==> config.mk <==
export PLATFORM = asap7
export DESIGN_NAME = sync_dualport_ram
export DESIGN_NICKNAME = d
export VERILOG_FILES = /design/src/rtl/sync_dualport_ram_pkg.sv /design/src/rtl/sync_dualport_ram.sv
export SDC_FILE = /design/constraint.sdc
export NUM_CORES = 1
export LEC_CHECK = 0
export ABC_AREA = 1
export CELL_PAD_IN_SITES_DETAIL_PLACEMENT = 2
export CELL_PAD_IN_SITES_GLOBAL_PLACEMENT = 2
export CORE_MARGIN = 3
export CORE_UTILIZATION = 46
export CORNER = BC
export DETAILED_ROUTE_END_ITERATION = 16
export DONT_BUFFER_PORTS = 1
export PLACE_DENSITY_LB_ADDON = 0.2
export SYNTH_ARGS = -nofsm -noshare
export SYNTH_HDL_FRONTEND = slang
export SYNTH_SLANG_ARGS = --single-unit
==> constraint.sdc <==
# times in ps, capacitances in fF
create_clock -name clk -period 431 [get_ports clk]
set_clock_uncertainty 15 [all_clocks]
set_input_delay 86.2 -clock clk [delete_from_list [all_inputs] [get_ports clk]]
set_output_delay 86.2 -clock clk [all_outputs]
set_load 3 [all_outputs]
==> src/rtl/sync_dualport_ram_pkg.sv <==
// Shared constants for the simple dual-port scratch RAM.
// Default word width, depth and address width used by the RAM top.
package sync_dualport_ram_pkg;

    localparam int DATA_W = 8;
    localparam int DEPTH  = 16;
    localparam int ADDR_W = 4;

endpackage

==> src/rtl/sync_dualport_ram.sv <==
// Simple dual-port synchronous RAM: one write port, one registered read port.
// Reads see the contents from before the same edge's write (read-first).
module sync_dualport_ram
    import sync_dualport_ram_pkg::*;
#(
    parameter int width     = DATA_W,
    parameter int depth     = DEPTH,
    parameter int addr_size = ADDR_W
) (
    input  logic [width-1:0]     data_in,
    input  logic                 clk,
    input  logic                 rst,
    input  logic                 wr_en,
    input  logic                 rd_en,
    input  logic [addr_size-1:0] wr_addr,
    input  logic [addr_size-1:0] rd_addr,
    output logic [width-1:0]     data_out
);

    logic [depth-1:0][width-1:0] mem_q;
    logic [depth-1:0][width-1:0] mem_d;
    logic [width-1:0]            dout_q;
    logic [width-1:0]            dout_d;

    // Read samples mem_q, so a same-address write lands only on the next read.
    always_comb begin
        mem_d  = mem_q;
        dout_d = dout_q;
        if (wr_en) begin
            mem_d[wr_addr] = data_in;
        end
        if (rd_en) begin
            dout_d = mem_q[rd_addr];
        end
    end

    always_ff @(posedge clk) begin
        if (rst) begin
            mem_q  <= '0;
            dout_q <= '0;
        end else begin
            mem_q  <= mem_d;
            dout_q <= dout_d;
        end
    end

    assign data_out = dout_q;

endmodule

==> flow_summary_export.csv, run 1 <==
group,metric,value,unit
drt,vias,6763,
power,totalPowerFinal,1.247,mW
critical_path,required,470,ps
run,drv_cap,0,
floorplan,chipWidth,21.09,um
placement,dpl-instance-area,101.3,sq um
critical_path,path_max_fanout,95,
finish,postLayoutCellArea,108.2,sq um
clock_network,ctsResizeCount,0,
timing,holdWs,18.61,ps
placement,dp_hpwl,1.552,mm
logic_synthesis,yosysSeqAreaShare,37.88,%
timing,setup_ws,120.7,ps
timing,finalMaxSlewViolations,0,
logic_synthesis,ys.warnings.count,1,
power,power_density,11530,nW/um^2
critical_path,r2r_slack,282,ps
clock_network,cts_root_buf,"BUFx4",
timing,slew_headroom,29.62,%
floorplan,dieArea,444.6,sq um
logic_synthesis,syn-cell-area,104.7,sq um
timing,setup-violations-final,0,
floorplan,core_area,218.9,sq um
global_routing,use_m2,15.84,%
drt,wl_per_cell,2.683,um
placement,placed_cells,833,
logic_synthesis,synth.top_cell.area_share,37.88,%
status,status,"finished, final reports clean",
floorplan,rows,54,
finish,final_common_cell,"DFFHQNx1",
placement,pre_cts_ws,149.7,ps
timing,rsz0062_at_grt,"no",
finish,diodes,0,
power,p_leak,64.43,nW
critical_path,worst-setup-path-type,"input port to flop",
clock_network,clk_latency,63,ps
finish,post-route-util,49.43,%
critical_path,r2r_end,"data_out[7]$_SDFFE_PP0P_",
drt,via_per_inst,7.818,
timing,min_period,310.3,ps
power,peakVddDrop,3.404,mV
logic_synthesis,synth_area_leaders,"DFFHQNx1, AOI21x1, OA211x2",
critical_path,start_kind,"input port",
logic_synthesis,syn_area_per_cell,0.1327,sq um
placement,place.gp.congestion,0.5333,
clock_network,cts_tree,"built",
finish,syn2layout_area_growth,3.329,%
finish,fillCellCount,1364,
global_routing,grt_max_degree,96,
critical_path,endpoint_kind,"flop",
clock_network,cts_setup_buffers,0,
logic_synthesis,synth_top_cell_by_area,"DFFHQNx1",
drt,remaining_drc_errors,0,
clock_network,cts_hold_buf,0,
drt,final_antenna_net_count,0,
critical_path,r2r_cells,7,
placement,io_buffer_count,0,
clock_network,cts.clk_slew.worst_paths,13,ps
global_routing,m3_usage,11.87,%
global_routing,grt_usage,6.406,%
logic_synthesis,synth-seq-cells,136,
clock_network,htreeDepth,4,
timing,tightest_slew,225.2,ps
critical_path,critPathLaunch,"rd_addr[0]",
critical_path,cp.arrival,349,ps
drt,wl,2.321,mm
floorplan,pin_count,28,
timing,max_freq,3.222,GHz
global_routing,busiest_layer,"M2",
floorplan,die_height,21.09,um
timing,setup_tns,0,ps
drt,dr.pass1.iters,3,
floorplan,initial_core_util,47.84,%
min_path,min_path_type,"input port to flop",
finish,nNetsFinal,764,
critical_path,endpoint,"data_out[3]$_SDFFE_PP0P_",
finish,final_cells,865,
clock_network,clockBufferDepth,2,
clock_network,clock-sinks,136,
drt,first_iter_violations,146,
clock_network,cts_buffers,17,
finish,drive_gt1_share,29.33,%
global_routing,grt.overflow.total,0,
global_routing,grt_pass1_wl,3.583,mm
timing,hold_viol,0,
global_routing,grt_pass1_vias,6329,
logic_synthesis,netlist_instances,789,
critical_path,regToRegStartpoint,"mem_q[127]$_SDFFE_PP0P_",
logic_synthesis,syn_nets,809,
finish,final_cell_mix,"DFFHQNx1, NAND2x1, AOI21x1",
timing,fin_crit_sh,72.01,%
global_routing,use_m4,2.327,%
logic_synthesis,ys_types,27,
cell type report:
class	count	area (sq um)	area share, %
Timing Repair Buffer	1	0.1458	0.1348
Clock inverter	4	0.3208	0.2965
Tap cell	108	3.149	2.911
Inverter	90	4.184	3.868
Sequential cell	136	39.66	36.66
Clock buffer	28	6.517	6.024
Multi-Input combinational cell	498	54.21	50.11
worst min-delay path by stage:
stage / startpoint / to / depth (start not counted)
after floorplan: mem_q[13]$_SDFFE_PP0P_ / mem_q[13]$_SDFFE_PP0P_ / 1
after global placement: mem_q[13]$_SDFFE_PP0P_ / mem_q[13]$_SDFFE_PP0P_ / 1
after detailed placement: mem_q[13]$_SDFFE_PP0P_ / mem_q[13]$_SDFFE_PP0P_ / 1
after CTS: data_in[5] / mem_q[85]$_SDFFE_PP0P_ / 1
after global routing: rst / mem_q[77]$_SDFFE_PP0P_ / 2
final: data_in[2] / mem_q[50]$_SDFFE_PP0P_ / 1
state kept, by name, indices dropped and copies added (netlist names):
register  flops
data_out      8
mem_q       128
metal layers:
metal / up-vias / wire length [um]
M7: - / 0
M6: 0 / 0
M5: 0 / 29
M4: 30 / 175
M3: 238 / 1054
M2: 3924 / 1062
M1: 2571 / -
worst max-delay path: stages:
cell and delay, ps:
INVx2 112, AOI21x1 19, OAI21x1 11, AOI21x1 15, OAI21x1 15, AOI21x1 11
kinds of logic (layout without fill, tap and decap cells):
kind of cell    after synthesis  after routing  synth area share, %
compound gates              318            318                35.30
buf+inv                     155            123                10.35
flops                       136            136                37.88
simple gates                180            180                16.47
cell usage after synthesis:
library cell,n
AOI21x1,104
INVx2,4
AO21x1,14
OAI21x1,43
BUFx3,10
DFFHQNx1,136
NOR2x1,16
INVx1,81
BUFx12f,1
BUFx4,1
INVx3,3
INVx4,2
BUFx6f,16
NAND2x1,123
AND4x1,2
NOR2x2,4
OA211x2,96
AND2x4,2
AND2x2,1
NAND2x2,12
BUFx2,28
NAND3x1,1
BUFx4f,9
AOI211x1,16
OR2x2,16
OA21x2,45
AND3x4,3
power breakdown:
group          switching (mW)  internal [mW]
registers             0.00861          0.494
logic                  0.0622         0.0420
clock network           0.205          0.436
total                   0.276          0.972
Power figures use the tool's default switching activity.
==> inputs of run 2 (changes only) <==
--- a/config.mk
+++ b/config.mk
@@ -9,7 +9,7 @@
 export CELL_PAD_IN_SITES_DETAIL_PLACEMENT = 2
 export CELL_PAD_IN_SITES_GLOBAL_PLACEMENT = 2
 export CORE_MARGIN = 3
-export CORE_UTILIZATION = 46
+export CORE_UTILIZATION = 39
 export CORNER = BC
 export DETAILED_ROUTE_END_ITERATION = 16
 export DONT_BUFFER_PORTS = 1
==> constraint.sdc (replaced) <==
# times in ps, capacitances in fF
create_clock -name clk -period 275 [get_ports clk]
set_clock_uncertainty 15 [all_clocks]
set_input_delay 55 -clock clk [delete_from_list [all_inputs] [get_ports clk]]
set_output_delay 55 -clock clk [all_outputs]
set_load 3 [all_outputs]
==> run 2 against run 1 <==
Net effect: non-clock buffer count grew 22; sequential power increased by 56%; clock-buffer cell count stayed put; setup slack got worse by 39 ps; power rose by 57%; register-to-register slack worse by 160 ps; first-iteration DRC count shrank 30%; die area is 13% higher; utilization shrank 7.1 points; largest power group unchanged.
==> flow_summary_export.csv, run 2 (synthesized netlist as in run 1, its figures left out) <==
group,metric,value,unit
timing,min_period,193.8,ps
drt,final_antenna_net_count,0,
floorplan,rows,59,
timing,setup_tns,0,ps
clock_network,cts_hold_buf,17,
power,peakVddDrop,4.798,mV
critical_path,cp.depth,6,
floorplan,chipWidth,22.38,um
critical_path,path_max_fanout,35,
timing,rsz0062_at_grt,"no",
critical_path,cp.buffers_inverters,2,
finish,postLayoutCellArea,110.0,sq um
min_path,min_path_cells,5,
drt,first_iter_violations,102,
clock_network,clk_latency,63,ps
critical_path,start_kind,"input port",
global_routing,grt_usage,6.136,%
floorplan,die_height,22.38,um
drt,via_per_inst,7.582,
min_path,min_path_type,"input port to flop",
clock_network,cts_root_buf,"BUFx4",
drt,vias,6801,
critical_path,worst-setup-path-type,"input port to flop",
finish,final_common_cell,"DFFHQNx1",
clock_network,cts_setup_buffers,0,
finish,fillCellCount,1552,
global_routing,grt.overflow.total,0,
clock_network,cts.clk_slew.worst_paths,11,ps
power,power_density,17810,nW/um^2
critical_path,crit_top_cell,"AOI21x1",
finish,syn2layout_area_growth,5.055,%
clock_network,ctsResizeCount,0,
finish,drive_gt1_share,31.32,%
clock_network,clock-sinks,136,
finish,diodes,0,
critical_path,cp_top_family,"compound AO/OA/AOI/OAI gates",
placement,io_buffer_count,0,
global_routing,grt_pass1_wl,3.870,mm
drt,wl_m3,1.234,mm
critical_path,max_stage_delay,51,ps
drt,wl_per_cell,2.836,um
drt,wl,2.544,mm
placement,dp_hpwl,1.678,mm
floorplan,dieArea,501.0,sq um
timing,holdWs,6.050,ps
run,drv_cap,0,
critical_path,slowest_stage,"INVx4",
finish,nNetsFinal,786,
timing,setup-violations-final,0,
drt,wl_m4,156,um
critical_path,endpoint_kind,"flop",
clock_network,cts_buffers,17,
timing,finalMaxSlewViolations,0,
timing,hold_viol,0,
placement,dpl-instance-area,102.1,sq um
floorplan,initial_core_util,40.30,%
critical_path,required,311,ps
floorplan,pin_count,28,
power,p_leak,65.30,nW
placement,placed_cells,848,
clock_network,cts_tree,"built",
critical_path,cp.arrival,230,ps
critical_path,r2r_cells,8,
clock_network,clockBufferDepth,2,
drt,top_layer,"M5",
critical_path,worstPathCellList,"INVx4, AOI211x1, OAI21x1, AOI21x1, AOI21x1, BUFx2",
status,status,"finished, final reports clean",
finish,final_cell_mix,"DFFHQNx1, NAND2x1, AOI21x1",
finish,regMostFlops,"mem_q",
global_routing,grt_max_degree,96,
timing,tightest_slew,141.7,ps
finish,final_cells,897,
clock_network,htreeDepth,4,
finish,largest_register_ffs,128,
timing,max_freq,5.160,GHz
timing,slew_headroom,55.73,%
floorplan,core_area,259.8,sq um
placement,place.gp.congestion,0.5427,
power,totalPowerFinal,1.959,mW
drt,dr.pass1.iters,2,
drt,wl_m2,1.115,mm
drt,remaining_drc_errors,0,
timing,fin_crit_sh,70.47,%
global_routing,grt_pass1_vias,6548,
run 2: changes by cell type in the layout (fill, tap and decap cells not counted), sizes merged:
cell and change:
BUF +22
run 2: tightest hold or removal path, delay by kind of cell:
family | cells | cell delay [ps]
AOI/OAI and AO/OA | 5 | 36
run 2: metal layers:
metal  up-vias  global-route usage [%]
M7           -                       0
M2        3936                   14.55
M4          34                   1.629
M5           0                   1.250
M1        2615                       -
M3         216                   12.19
M6           0                       0
run 2: through the flow:
step / worst slack (ps) / utilization [%]
2_1_floorplan: 88.50 / -
3_3_place_gp: 58.43 / 39.31
3_5_place_dp: 57.56 / 39.31
4_1_cts: 79.45 / 42.34
5_1_grt: 75.58 / 42.34
6_report: 81.22 / 42.34
run 2: final cells by class:
| class | instances | area [sq um] | area share, % |
|---|---|---|---|
| Multi-Input combinational cell | 498 | 54.21 | 49.28 |
| Sequential cell | 136 | 39.66 | 36.05 |
| Clock buffer | 28 | 6.284 | 5.713 |
| Inverter | 90 | 4.184 | 3.804 |
| Tap cell | 118 | 3.441 | 3.128 |
| Timing Repair Buffer | 23 | 1.881 | 1.710 |
| Clock inverter | 4 | 0.3353 | 0.3049 |
run 2: path summary, 6_finish.rpt:
path                                                  to                   start  slack (ps)
worst min-delay path            data_out[2]$_SDFFE_PP0P_              rd_addr[1]           6
worst max-delay path            data_out[5]$_SDFFE_PP0P_              rd_addr[1]          81
worst max register to register  data_out[5]$_SDFFE_PP0P_  mem_q[53]$_SDFFE_PP0P_         125
worst min register to register    mem_q[13]$_SDFFE_PP0P_  mem_q[13]$_SDFFE_PP0P_          24
run 2: power by group:
group | total (mW) | switching (mW) | internal (mW) | leakage, nW
Sequential | 0.787 | 0.0134 | 0.774 | 22.4
Clock | 0.979 | 0.327 | 0.652 | 6.31
Combinational | 0.192 | 0.119 | 0.0730 | 36.6
Total | 1.96 | 0.459 | 1.50 | 65.3
==> inputs of run 3 (changes only) <==
--- a/config.mk
+++ b/config.mk
@@ -9,7 +9,7 @@
 export CELL_PAD_IN_SITES_DETAIL_PLACEMENT = 2
 export CELL_PAD_IN_SITES_GLOBAL_PLACEMENT = 2
 export CORE_MARGIN = 3
-export CORE_UTILIZATION = 39
+export CORE_UTILIZATION = 43
 export CORNER = BC
 export DETAILED_ROUTE_END_ITERATION = 16
 export DONT_BUFFER_PORTS = 1
==> constraint.sdc (replaced) <==
# times in ps, capacitances in fF
create_clock -name clk -period 190 [get_ports clk]
set_clock_uncertainty 15 [all_clocks]
set_input_delay 38 -clock clk [delete_from_list [all_inputs] [get_ports clk]]
set_output_delay 38 -clock clk [all_outputs]
set_load 3 [all_outputs]
==> run 3 against run 2 <==
Net effect: sequential share of layout area shrank 0.64 points; first-iteration DRC count shrank 3.9%; setup slack lost 68 ps; clock-buffer cell count shrank 3.
==> flow_summary_export.csv, run 3 (synthesized netlist as in run 1, its figures left out) <==
group,metric,value,unit
clock_network,clk_latency,63,ps
critical_path,critPathLaunch,"data_out[4]$_SDFFE_PP0P_",
min_path,worst_hold_path.endpoint,"data_out[0]$_SDFFE_PP0P_",
drt,first_iter_violations,98,
status,status,"finished, final reports clean",
floorplan,dieArea,466.7,sq um
drt,vias,7012,
floorplan,rows,56,
power,totalPowerFinal,2.794,mW
timing,hold_viol,0,
drt,via_per_inst,7.647,
timing,setup-violations-final,0,
critical_path,regToRegStartpoint,"mem_q[27]$_SDFFE_PP0P_",
critical_path,worstPathCellList,"INVx1",
power,peakVddDrop,7.380,mV
clock_network,clock-sinks,136,
critical_path,r2r_end,"data_out[3]$_SDFFE_PP0P_",
clock_network,cts.clk_slew.worst_paths,12,ps
power,p_leak,66.85,nW
floorplan,die_height,21.60,um
placement,place.gp.congestion,0.5568,
critical_path,r2r_cells,8,
finish,diodes,0,
placement,io_buffer_count,0,
finish,syn2layout_area_growth,6.963,%
clock_network,cts_buffers,17,
clock_network,clockBufferDepth,2,
critical_path,required,137,ps
critical_path,cp.buffers_inverters,1,
critical_path,path_max_fanout,2,
global_routing,grt_max_degree,96,
critical_path,r2r_slack,19,ps
floorplan,initial_core_util,44.53,%
drt,dr.pass1.iters,3,
min_path,min_path_cells,6,
critical_path,worst-setup-path-type,"flop to primary output",
clock_network,cts_setup_buffers,0,
timing,min_period,176.8,ps
clock_network,ctsResizeCount,0,
global_routing,grt_pass1_wl,3.837,mm
finish,regMostFlops,"mem_q",
drt,wl_per_cell,2.763,um
clock_network,htreeDepth,4,
global_routing,grt_usage,6.570,%
min_path,hp-start,"rd_addr[1]",
timing,finalMaxSlewViolations,0,
floorplan,pin_count,28,
run,drv_cap,0,
timing,max_freq,5.657,GHz
timing,setup_tns,0,ps
finish,drive_gt1_share,33.54,%
clock_network,cts_tree,"built",
floorplan,core_area,235.1,sq um
critical_path,cp.arrival,124,ps
finish,largest_register_ffs,128,
clock_network,cts_hold_buf,29,
finish,nNetsFinal,812,
critical_path,start_kind,"flop",
finish,final_cell_mix,"DFFHQNx1, NAND2x1, AOI21x1",
critical_path,cp_top_family,"flip-flops",
global_routing,grt.overflow.total,0,
finish,final_common_cell,"DFFHQNx1",
floorplan,chipWidth,21.60,um
clock_network,cts_root_buf,"BUFx4",
placement,dp_hpwl,1.654,mm
critical_path,endpoint_kind,"primary output",
drt,remaining_drc_errors,0,
timing,fin_crit_sh,93.03,%
finish,register_area,39.66,sq um
power,power_density,24950,nW/um^2
drt,final_antenna_net_count,0,
timing,rsz0062_at_grt,"no",
critical_path,max_stage_delay,43,ps
timing,slew_headroom,44.77,%
critical_path,slowest_stage,"DFFHQNx1",
timing,tightest_slew,176.7,ps
drt,wl,2.534,mm
global_routing,grt_pass1_vias,6692,
finish,multi_input_area,54.21,sq um
finish,fillCellCount,1458,
min_path,min_path_type,"input port to flop",
## run 3: changes by cell type in the layout (fill, tap and decap cells not counted), moves of 2 or more
cell | before | now
INVx5 | 0 | 3
BUFx2 | 17 | 31
BUFx6f | 2 | 5
BUFx3 | 4 | 13
INVx3 | 6 | 4
BUFx4f | 4 | 2
## run 3: report_power, final
group | total [mW] | internal (mW) | switching (mW)
registers | 1.14 | 1.12 | 0.0199
logic | 0.295 | 0.114 | 0.181
clock network | 1.36 | 0.865 | 0.494
total | 2.79 | 2.10 | 0.695
## run 3: how the worst max path moves through the flow
stage | endpoint | cells past startpoint
2_1_floorplan | mem_q[11]$_SDFFE_PP0P_ | 6
3_3_place_gp | data_out[3]$_SDFFE_PP0P_ | 7
3_5_place_dp | data_out[3]$_SDFFE_PP0P_ | 7
4_1_cts | data_out[2] | 1
5_1_grt | data_out[2] | 1
6_report | data_out[4] | 1
## run 3: per-stage QoR
step                utilization [%]  hold slack, ps  instance area (sq um)  setup slack (ps)  instances
floorplan                         -           18.99                  104.7             20.50        789
global placement              43.88           20.11                  103.2            0.8286        854
detailed placement            43.88           20.18                  103.2             5.122        854
CTS                           47.56          0.3083                  111.8             8.325        915
global route                  47.63         0.01829                  112.0             4.366        917
finish                        47.63           1.103                  112.0             13.24        917
## run 3: tightest hold or removal path, stage by stage
cell     delay (ps)
AOI21x1           6
OAI21x1           5
AOI21x1           7
OAI21x1          10
AOI21x1           8
BUFx2            13
## run 3: layer usage
metal,track usage (%),wire (um),up-vias
M1,-,-,2667
M2,15.98,1126,4068
M3,12.49,1176,248
M4,2.234,195,29
M5,1.155,35,0
M6,0,0,0
M7,0,0,-
## run 3: layout make-up
cell class,count,share of cell area (%)
clock buffers,25,5.012
repair buffers,49,3.684
flip-flops and latches,136,35.41
inverters,90,3.736
clock inverters,7,0.8332
multi-input cells,498,48.41
well taps,112,2.916
